### src/rtl/np_mem_arbiter.sv
// np_mem_arbiter: round-robin sharing of one single-port synchronous memory between ports A and B
module np_mem_arbiter #(
    parameter int WIDTH    = 32,
    parameter int ADDRSIZE = 12,
    parameter int MEM_LAT  = 1
) (
    input  logic                clk,
    input  logic                reset,
    input  logic                a_req,
    input  logic                a_wr,
    input  logic [ADDRSIZE-1:0] a_addr,
    input  logic [WIDTH-1:0]    a_wdata,
    output logic                a_gnt,
    output logic                a_rvalid,
    output logic [WIDTH-1:0]    a_rdata,
    input  logic                b_req,
    input  logic                b_wr,
    input  logic [ADDRSIZE-1:0] b_addr,
    input  logic [WIDTH-1:0]    b_wdata,
    output logic                b_gnt,
    output logic                b_rvalid,
    output logic [WIDTH-1:0]    b_rdata,
    output logic                mem_en,
    output logic                mem_wr,
    output logic [ADDRSIZE-1:0] mem_addr,
    output logic [WIDTH-1:0]    mem_wdata,
    input  logic [WIDTH-1:0]    mem_rdata,
    output logic                busy
);
    localparam logic [1:0] IDLE   = 2'd0;
    localparam logic [1:0] ISSUE  = 2'd1;
    localparam logic [1:0] WAIT   = 2'd2;
    localparam logic [1:0] DONE   = 2'd3;
    localparam logic [1:0] LAT_M1 = 2'(MEM_LAT - 1);

    logic [1:0] state, nxt, cnt;
    logic       last_owner;
    logic       start, pick, done;

    // Arbitration and next state; DONE also samples requests so a new grant can follow the rvalid cycle directly.
    always_comb begin
        start = (state == IDLE || state == DONE) && (a_req || b_req);
        pick  = (a_req && b_req) ? ~last_owner : b_req;
        done  = (state == WAIT) && (cnt == 2'd0);
        nxt   = (state == ISSUE) ? (mem_wr ? IDLE : WAIT) :
                (state == WAIT)  ? (done ? DONE : WAIT) :
                (start ? ISSUE : IDLE);
    end

    // Sequencer state, strobes and per-port read data; last_owner (1 = B) also names the current owner.
    always_ff @(posedge clk or negedge reset) begin
        if (!reset) begin
            state      <= IDLE;
            cnt        <= 2'd0;
            last_owner <= 1'b1;
            busy       <= 1'b0;
            a_gnt      <= 1'b0;
            b_gnt      <= 1'b0;
            a_rvalid   <= 1'b0;
            b_rvalid   <= 1'b0;
            mem_en     <= 1'b0;
            mem_wr     <= 1'b0;
            mem_addr   <= '0;
            mem_wdata  <= '0;
            a_rdata    <= '0;
            b_rdata    <= '0;
        end else begin
            state    <= nxt;
            busy     <= nxt != IDLE;
            cnt      <= (state == ISSUE && !mem_wr) ? LAT_M1 : (cnt != 2'd0 ? cnt - 2'd1 : 2'd0);
            a_gnt    <= start && !pick;
            b_gnt    <= start && pick;
            mem_en   <= start;
            mem_wr   <= start && (pick ? b_wr : a_wr);
            a_rvalid <= done && !last_owner;
            b_rvalid <= done && last_owner;
            if (start) begin
                last_owner <= pick;
                mem_addr   <= pick ? b_addr : a_addr;
                mem_wdata  <= pick ? b_wdata : a_wdata;
            end
            if (done && !last_owner)
                a_rdata <= mem_rdata;
            if (done && last_owner)
                b_rdata <= mem_rdata;
        end
    end
endmodule

### config.mk
export PLATFORM = ihp-sg13g2
export DESIGN_NAME = np_mem_arbiter
export DESIGN_NICKNAME = d
export VERILOG_FILES = /design/src/rtl/np_mem_arbiter.sv
export SDC_FILE = /design/constraint.sdc
export NUM_CORES = 1
export LEC_CHECK = 0
export ABC_AREA = 1
export BUFFER_PORTS_ARGS = -buffer_cell sg13g2_buf_1
export CAP_MARGIN = 15
export CORE_MARGIN = 20
export CORE_UTILIZATION = 46
export CTS_BUF_LIST = sg13g2_buf_8
export DETAILED_ROUTE_END_ITERATION = 10
export GPL_TIMING_DRIVEN = 1
export PLACE_DENSITY = 0.79
export SLEW_MARGIN = 20
export SYNTH_ARGS = -nofsm -noshare
export SYNTH_HDL_FRONTEND = slang
export SYNTH_SLANG_ARGS = --single-unit
### constraint.sdc
create_clock -name clk -period 0.9 [get_ports clk]
set_clock_uncertainty 0.15 [all_clocks]
set_input_delay 0.135 -clock clk [delete_from_list [all_inputs] [get_ports clk]]
set_output_delay 0.135 -clock clk [all_outputs]
set_load 0.03 [all_outputs]
==> results of run 1 <==
[per-layer routing]
metal | share of wire (%) | track usage (%) | vias up
Metal5 | 0.094 | 0 | -
Metal1 | - | - | 3156
Metal4 | 18 | 3.32 | 6
Metal2 | 52 | 40.3 | 3677
Metal3 | 30 | 14.1 | 761
[worst max-delay path by stage]
stage,startpoint,end,slack [ns],cells past startpoint
finish,state[1],a_rdata[4],-0.36,6
global route,state[1],a_rdata[18],-0.40,8
detailed placement,last_owner,mem_wdata[3],-0.33,9
CTS,state[1],a_rdata[30],-0.18,6
floorplan,state[1],a_rdata[0],-0.07,7
global placement,a_req,mem_wdata[28],-0.17,7
[cell usage after synthesis]
cell type and n:
nand2b_1 1, nor2b_2 2, inv_8 1, a21o_1 1, nand3_1 48, nand2_1 258, nand2_2 31, nor3_1 3
nor2_1 3, inv_2 2, inv_1 40, buf_16 12, buf_4 12, buf_8 7, o21ai_1 65, dfrbpq_1 120
xor2_1 1, buf_1 4, buf_2 6
[registers in the layout (all words and copies together), names as in the netlist, 2 cells and up]
signal     count
state          2
b_rdata       32
cnt            2
mem_addr      12
mem_wdata     32
a_rdata       32
[worst max-delay path: stages (launching register included)]
cell and delay (ns):
dfrbpq_2 0.20, nor2b_2 0.14, nand3_1 0.13, buf_8 0.13, buf_1 0.09, buf_8 0.09, o21ai_1 0.16
[logic make-up after synthesis]
group | share of synthesized area [%]
xor gates and xnor gates | 0.139
and+or+nand+nor | 26.1
buffers and inverters | 11.7
DFF | 56.3
AOI/OAI and AO/OA | 5.77
[cell type report]
class	instances	area (µm²)	area share, %
clock buffer	49	1160	5.63
clock inverter	9	49.0	0.239
inverter	43	279	1.36
multi-input combinational	413	4010	19.5
sequential	120	6090	29.7
timing repair buffer	548	8940	43.6
[power by group through the flow]
stage / sequential, mW / clock, mW / combinational (mW)
6_report: 12.9 / 6.21 / 18.6
5_1_grt: 13.1 / 6.43 / 19.3
4_1_cts: 12.4 / 5.89 / 14.1
3_5_place_dp: 11.7 / 0 / 9.03
3_3_place_gp: 11.6 / 0 / 8.86
2_1_floorplan: 13.8 / 0 / 4.24
[per-stage QoR]
step	power [mW]	TNS (ns)	area (µm²)	cells
final	37.8	-26.14	20500	1182
after global routing	38.8	-31.49	20500	1182
after CTS	32.4	-15.77	18500	1121
after detailed placement	20.7	-21.12	12900	926
after global placement	20.5	-14.14	12900	924
after floorplan	18.1	-5.32	10700	617
[repair_timing]
item                                   in CTS  in global routing
endpoints found under the hold margin     109                  0
gates resized for setup                   452                259
setup buffers                              15                 65
pin swaps                                  48                 50
setup endpoints to repair                 231                215
hold buffers                              122                  0
==> impl_metrics.yaml, run 1 <==
worst_setup_path:
  start_kind: "flop"
  cp_data_required_time_ns: 0.88
  ff2ff_path_depth: 6
  r2r_slack_ns: -0.36
  cp-end-kind: "flop"
  critical_path_class: "flop to flop"
  crit_fanout: 8
  reg2reg_to: "a_rdata[4]"
  worst_ep_arrival_time_ns: 1.25
  reg2reg_from: "state[1]"
synthesis:
  synth.distinct_cells: 19
  ys_ff_latch: 120
  ys_seq_area_share_pct: 56.3
  synthCells: 617
  syn_area_mm2: 0.0104
  syn-num-nets: 743
  yosysTopAreaCellShare_pct: 56.3
  synth.largest_area_cell: "dfrbpq_1"
  syn_avg_cell_area_um2: 16.9
  yosys-top-cells-area: "dfrbpq_1 (56%), nand2_1 (18%), o21ai_1 (5.6%), buf_16 (5.2%), nand3_1 (4.2%)"
  yosysWarnings: 1
detailed_routing:
  wire_per_inst_um: 38.9
  drtIter0Drc: 867
  vias_per_cell: 6.43
  metal3_length_mm: 13.7
  drt_wl_total_mm: 45.9
  num_vias: 7600
  metal2_length_mm: 24.0
  drtPass1Iterations: 5
  wl_metal4_mm: 8.12
  detail-route-antenna-nets: 0
  drc: 0
floorplanning:
  initial_core_util_pct: 47.1
  placementRows: 39
  die_x_um: 191
  core_area_mm2: 0.0221
  tapCellCount: 0
  io_pins: 241
  die_area_mm2: 0.0364
  die_h_um: 191
job:
  drv_cap: 0
global_route:
  grt_use_total_pct: 13.5
  antenna_found_initial: 0
  grt_max_degree: 17
  grt_pass1_vias: 6435
  grt_overflow: 0
  grt_pass1_wl_mm: 53.4
sta:
  fin_crit_sh_pct: 140
  grt_setup_unrepaired: "yes"
  drv_fanout: 1
  fin_ws_ns: -0.360
  fin_hold_ws_ns: 0.0454
  period_needed_ns: 1.26
  max_freq_mhz: 793
  hold_viol: 0
  tightest_slew_ns: 0.199
  setup_violations: 119
  slew_viol_final: 0
  maxSlewHeadroom_pct: 92.1
layout:
  num_antenna_cells: 0
  layout.cells.most_common: "nand2_2"
  layout_common_cells: "nand2_2 (211), buf_1 (210), buf_8 (207)"
  drive_above_1_share_pct: 51.0
  final_util_pct: 92.6
  n_fill_cell: 440
  area_delta_synth_final_pct: 96.5
  nNetsFinal: 1301
status:
  status: "finished, violations left"
  violations: "fanout limit, setup timing"
place:
  pre_cts_slack_ns: -0.332
  gp_congestion: 0.575
  io_buffers: 240
  hpwl_mm: 20.0
cts:
  cts_sinks: 120
  cts_tree: "done"
  clk_latency_ns: 0.30
  cts_buffer_depth: 3
  clkTransAtPathRegs_ns: 0.03
  cts_max_level: 5
  cts_root_buf: "buf_8"
  cts_buffers: 49
pwr:
  peakVddDrop_v: 0.0188
  leakage_nw: 435
  sw_frac_of_total_pct: 32.4
  internal_power_mw: 25.5
  power.share.sequential_pct: 34.3
  p_switching_mw: 12.2
  powerDensity_mw_per_mm2: 1840
  comb_power_share_pct: 49.3
  power_frac_clock_pct: 16.4
hold_path:
  holdCritPathClass: "primary input to async pin"
Power figures use the tool's default switching activity.
==> run 2, diff against run 1 <==
--- a/config.mk
+++ b/config.mk
@@ -6,7 +6,7 @@
 export NUM_CORES = 1
 export LEC_CHECK = 0
 export ABC_AREA = 1
-export BUFFER_PORTS_ARGS = -buffer_cell sg13g2_buf_1
+export BUFFER_PORTS_ARGS = -buffer_cell sg13g2_buf_2
 export CAP_MARGIN = 15
 export CORE_MARGIN = 20
 export CORE_UTILIZATION = 46
==> impl_metrics.yaml, run 2 (synthesized netlist as in run 1, its figures left out) <==
worst_setup_path:
  crit_fanout: 6
  reg2reg_from: "state[0]"
  start_kind: "flop"
  cp-end-kind: "flop"
  worst_ep_arrival_time_ns: 1.41
  r2r_slack_ns: -0.52
  cp_data_required_time_ns: 0.89
  reg2reg_to: "a_rdata[27]"
  critical_path_class: "flop to flop"
  ff2ff_path_depth: 8
place:
  hpwl_mm: 20.5
  gp_congestion: 0.572
  io_buffers: 240
  placed_cell_area_mm2: 0.0136
cts:
  cts_tree: "done"
  clkTransAtPathRegs_ns: 0.03
  cts_buffers: 49
  cts_buffer_depth: 3
  cts_max_level: 5
  cts_root_buf: "buf_8"
  cts_sinks: 120
  clk_latency_ns: 0.30
floorplanning:
  die_x_um: 191
  placementRows: 39
  initial_core_util_pct: 47.1
  io_pins: 241
  tapCellCount: 0
  core_area_mm2: 0.0221
  die_h_um: 191
  die_area_mm2: 0.0364
layout:
  fin_area_mm2: 0.0213
  multi_input_area_mm2: 0.00386
  nNetsFinal: 1317
  ff_latch_area_mm2: 0.00609
  reg_top3: "a_rdata (32), b_rdata (32), mem_wdata (32)"
  num_antenna_cells: 0
  n_fill_cell: 284
  layout_common_cells: "buf_8 (204), nand2_2 (171), buf_2 (141)"
  drive_above_1_share_pct: 58.6
  layout.cells.most_common: "buf_8"
  final_util_pct: 96.3
  area_delta_synth_final_pct: 104
detailed_routing:
  drt_wl_total_mm: 51.9
  drtIter0Drc: 1048
  highest_layer: "Metal5"
  vias_per_cell: 6.78
  detail-route-antenna-nets: 0
  drtPass1Iterations: 5
  num_vias: 8116
  metal2_length_mm: 25.9
  wl_metal4_mm: 10.6
  drc: 0
  wire_per_inst_um: 43.4
  metal3_length_mm: 15.4
sta:
  setup_violations: 122
  hold_viol: 0
  max_freq_mhz: 705
  maxSlewHeadroom_pct: 92.3
  grt_setup_unrepaired: "yes"
  tightest_slew_ns: 0.192
  fin_ws_ns: -0.518
  period_needed_ns: 1.42
  drv_fanout: 1
  slew_viol_final: 0
  fin_crit_sh_pct: 158
status:
  violations: "fanout limit, setup timing"
  status: "finished, violations left"
hold_path:
  holdCritPathClass: "primary input to async pin"
global_route:
  grt_pass1_wl_mm: 56.6
  antenna_found_initial: 0
  grt_max_degree: 17
  grt_pass1_vias: 6680
  grt_overflow: 0
  grt_use_total_pct: 14.4
pwr:
  p_total_mw: 40.0
  peakVddDrop_v: 0.0451
  leakage_nw: 429
  powerDensity_mw_per_mm2: 1870
job:
  drv_cap: 0
run 2: cell count changes in the layout (fill, tap and decap cells not counted):
cell           change
inv_1              -2
nor2_1             +1
nand2_2           -40
dfrbpq_1           +3
nand2_1           +40
buf_2            +122
dlygate4sd3_1      +1
buf_4              +7
inv_4              +1
dfrbpq_2           -3
buf_16            +16
buf_1            -127
buf_8              -3
nor2_2             -1
run 2: stage by stage:
| stage | TNS (ns) | setup WS [ns] | hold WS, ns | std cells |
|---|---|---|---|---|
| 2_1_floorplan | -5.32 | -0.0684 | 0.0820 | 617 |
| 3_3_place_gp | -12.99 | -0.145 | 0.126 | 938 |
| 6_report | -42.00 | -0.518 | 0.0616 | 1197 |
| 5_1_grt | -48.04 | -0.570 | 0.0397 | 1197 |
| 3_5_place_dp | -15.20 | -0.181 | 0.129 | 938 |
| 4_1_cts | -14.74 | -0.188 | -0.116 | 1125 |
run 2: power breakdown:
group / internal, mW / total [mW] / switching (mW)
combinational: 11.6 / 20.7 / 9.10
sequential: 11.3 / 13.0 / 1.67
clock: 4.01 / 6.32 / 2.31
run 2: timing repair:
action | in CTS | in global routing
pin swaps | 41 | 27
setup buffers | 10 | 73
hold buffers | 122 | 1
hold endpoints to repair | 110 | 2
setup endpoints to repair | 189 | 223
resized for setup | 333 | 248
run 2: layout make-up:
type	count	share of cell area [%]
Sequential cell	120	28.5
Timing Repair Buffer	564	46.4
Inverter	43	1.34
Clock inverter	8	0.204
Clock buffer	49	5.42
Multi-Input combinational cell	413	18.1
run 2: worst max-delay path, cell delays in order (launching register included):
cell and delay [ns]:
dfrbpq_2 0.19, buf_2 0.09, nor2b_2 0.09, buf_1 0.10, nand3_1 0.15, buf_8 0.16
buf_16 0.09, buf_8 0.07, o21ai_1 0.16
run 2: how the worst max path moves through the flow:
stage / startpoint / endpoint / slack, ns / cells past startpoint
final: state[0] / a_rdata[27] / -0.52 / 8
after global routing: state[0] / a_rdata[25] / -0.57 / 8
after CTS: state[1] / a_rdata[13] / -0.19 / 6
after detailed placement: state[0] / a_rdata[9] / -0.18 / 7
after global placement: b_req / mem_addr[5] / -0.14 / 9
after floorplan: state[1] / a_rdata[0] / -0.07 / 7
run 2: per-layer routing:
| metal | GRT usage (%) | vias to the layer above |
|---|---|---|
| Metal3 | 15.1 | 908 |
| Metal1 | - | 3188 |
| Metal5 | 0 | - |
| Metal2 | 42.4 | 4012 |
| Metal4 | 3.92 | 8 |
==> run 3, diff against run 2 <==
==> constraint.sdc (replaced) <==
create_clock -name clk -period 0.9 [get_ports clk]
set_clock_uncertainty 0.15 [all_clocks]
set_input_delay 0 -clock clk [delete_from_list [all_inputs] [get_ports clk]]
set_output_delay 0 -clock clk [all_outputs]
set_load 0.03 [all_outputs]
==> impl_metrics.yaml, run 3 (synthesized netlist as in run 1, its figures left out) <==
status:
  status: "finished, violations left"
  violations: "fanout limit, setup timing"
floorplanning:
  core_area_mm2: 0.0221
  initial_core_util_pct: 47.1
  tapCellCount: 0
  die_area_mm2: 0.0364
  die_x_um: 191
  placementRows: 39
  die_h_um: 191
  io_pins: 241
layout:
  reg_top3: "a_rdata (32), b_rdata (32), mem_wdata (32)"
  area_delta_synth_final_pct: 72.1
  layout.cells.most_common: "buf_2"
  layout_common_cells: "buf_2 (263), nand2_2 (149), nand2_1 (140)"
  final_util_pct: 81.2
  drive_above_1_share_pct: 48.6
  num_antenna_cells: 0
  nNetsFinal: 1250
pwr:
  p_switching_mw: 9.91
  power_frac_clock_pct: 19.0
  peakVddDrop_v: 0.0431
  comb_power_share_pct: 42.7
  powerDensity_mw_per_mm2: 1730
  sw_frac_of_total_pct: 31.9
  power.share.sequential_pct: 38.2
  leakage_nw: 498
  internal_power_mw: 21.2
place:
  gp_congestion: 0.584
  hpwl_mm: 20.5
  io_buffers: 240
detailed_routing:
  drc: 0
  vias_per_cell: 5.75
  detail-route-antenna-nets: 0
  drt_wl_total_mm: 34.4
  drtIter0Drc: 549
  num_vias: 6499
  wire_per_inst_um: 30.5
  drtPass1Iterations: 7
global_route:
  grt_use_total_pct: 11.9
  grt_pass1_wl_mm: 48.3
  antenna_found_initial: 0
  grt_overflow: 0
  grt_max_degree: 17
  grt_pass1_vias: 6264
worst_setup_path:
  critical_path_class: "flop to flop"
  start_kind: "flop"
  cp_data_required_time_ns: 0.90
  worst_ep_arrival_time_ns: 1.23
  slowest_stage: "nand3_1"
  slowest_delay_ns: 0.21
  r2r_slack_ns: -0.34
  cp_cell_sequence: "nor2b_2 > nand3_1 > buf_8 > buf_2 > o21ai_1"
  cp-end-kind: "flop"
  crit_fanout: 8
sta:
  maxSlewHeadroom_pct: 92.0
  hold_viol: 0
  fin_ws_ns: -0.339
  max_freq_mhz: 807
  fin_hold_ws_ns: 0.0603
  grt_setup_unrepaired: "yes"
  setup_violations: 117
  slew_viol_final: 0
  tightest_slew_ns: 0.202
  drv_fanout: 1
  fin_crit_sh_pct: 138
  period_needed_ns: 1.24
cts:
  cts_root_buf: "buf_8"
  cts_max_level: 5
  cts_buffer_depth: 3
  clkTransAtPathRegs_ns: 0.02
  cts_buffers: 49
  cts_sinks: 120
  clk_latency_ns: 0.29
  cts_tree: "done"
job:
  drv_cap: 0
hold_path:
  holdCritPathClass: "primary input to flop"
[run 3: cell count changes in the layout (fill, tap and decap cells not counted), sizes merged]
cell  delta
buf     -67
[run 3: worst max-delay path, delay by kind of cell, from the launching register on]
kind | cells | cell delay (ns)
buffers and inverters | 2 | 0.28
and+or+nand+nor | 2 | 0.35
AOI/OAI and AO/OA | 1 | 0.12
DFF | 1 | 0.19
[run 3: power by group through the flow]
stage,sequential (mW),clock [mW],combinational (mW)
final,11.9,5.92,13.3
after global routing,12.0,6.19,14.0
after CTS,11.8,5.89,12.2
after detailed placement,11.8,0,9.75
after global placement,11.7,0,9.53
after floorplan,13.8,0,4.16
[run 3: routing by layer]
layer   vias to the layer above  GRT usage [%]  wire [µm]
Metal5                        -              0          0
Metal4                        2           2.07       3570
Metal3                      380           13.7      11100
Metal2                     3054           34.6      19700
Metal1                     3063              -          -
[run 3: worst paths after layout]
| kind | start | to | cells after the start |
|---|---|---|---|
| max | state[1] | b_rdata[27] | 5 |
| min | a_req | mem_addr[4] | 6 |
| max reg2reg | state[1] | b_rdata[27] | 5 |
| min reg2reg | mem_wdata[6] | mem_wdata[6] | 2 |
| max in group asynchronous | reset | mem_addr[3] | 4 |
| min in group asynchronous | reset | a_rdata[23] | 3 |
[run 3: per-stage QoR]
stage	total power, mW	worst slack [ns]	cell area (µm²)	setup TNS (ns)	instances
3_3_place_gp	21.3	-0.161	13300	-12.32	929
4_1_cts	29.9	-0.211	17500	-19.10	1122
2_1_floorplan	18.0	-0.0684	10700	-5.34	617
5_1_grt	32.2	-0.333	18000	-30.23	1130
3_5_place_dp	21.5	-0.366	13300	-17.39	930
6_report	31.1	-0.339	18000	-27.03	1130
[run 3: timing repair]
action	in CTS	in global routing
setup buffers	15	7
setup endpoints to repair	115	124
hold buffers	122	1
pin swaps	28	13
hold endpoints to repair	126	2
gates resized for setup	102	71
[run 3: layout make-up]
class | instances | area, µm²
inverter | 43 | 278
timing repair buffer | 497 | 6820
multi-input combinational | 413 | 3790
sequential | 120 | 5880
clock buffer | 49 | 1160
fill | 724 | 4170
clock inverter | 8 | 43.5
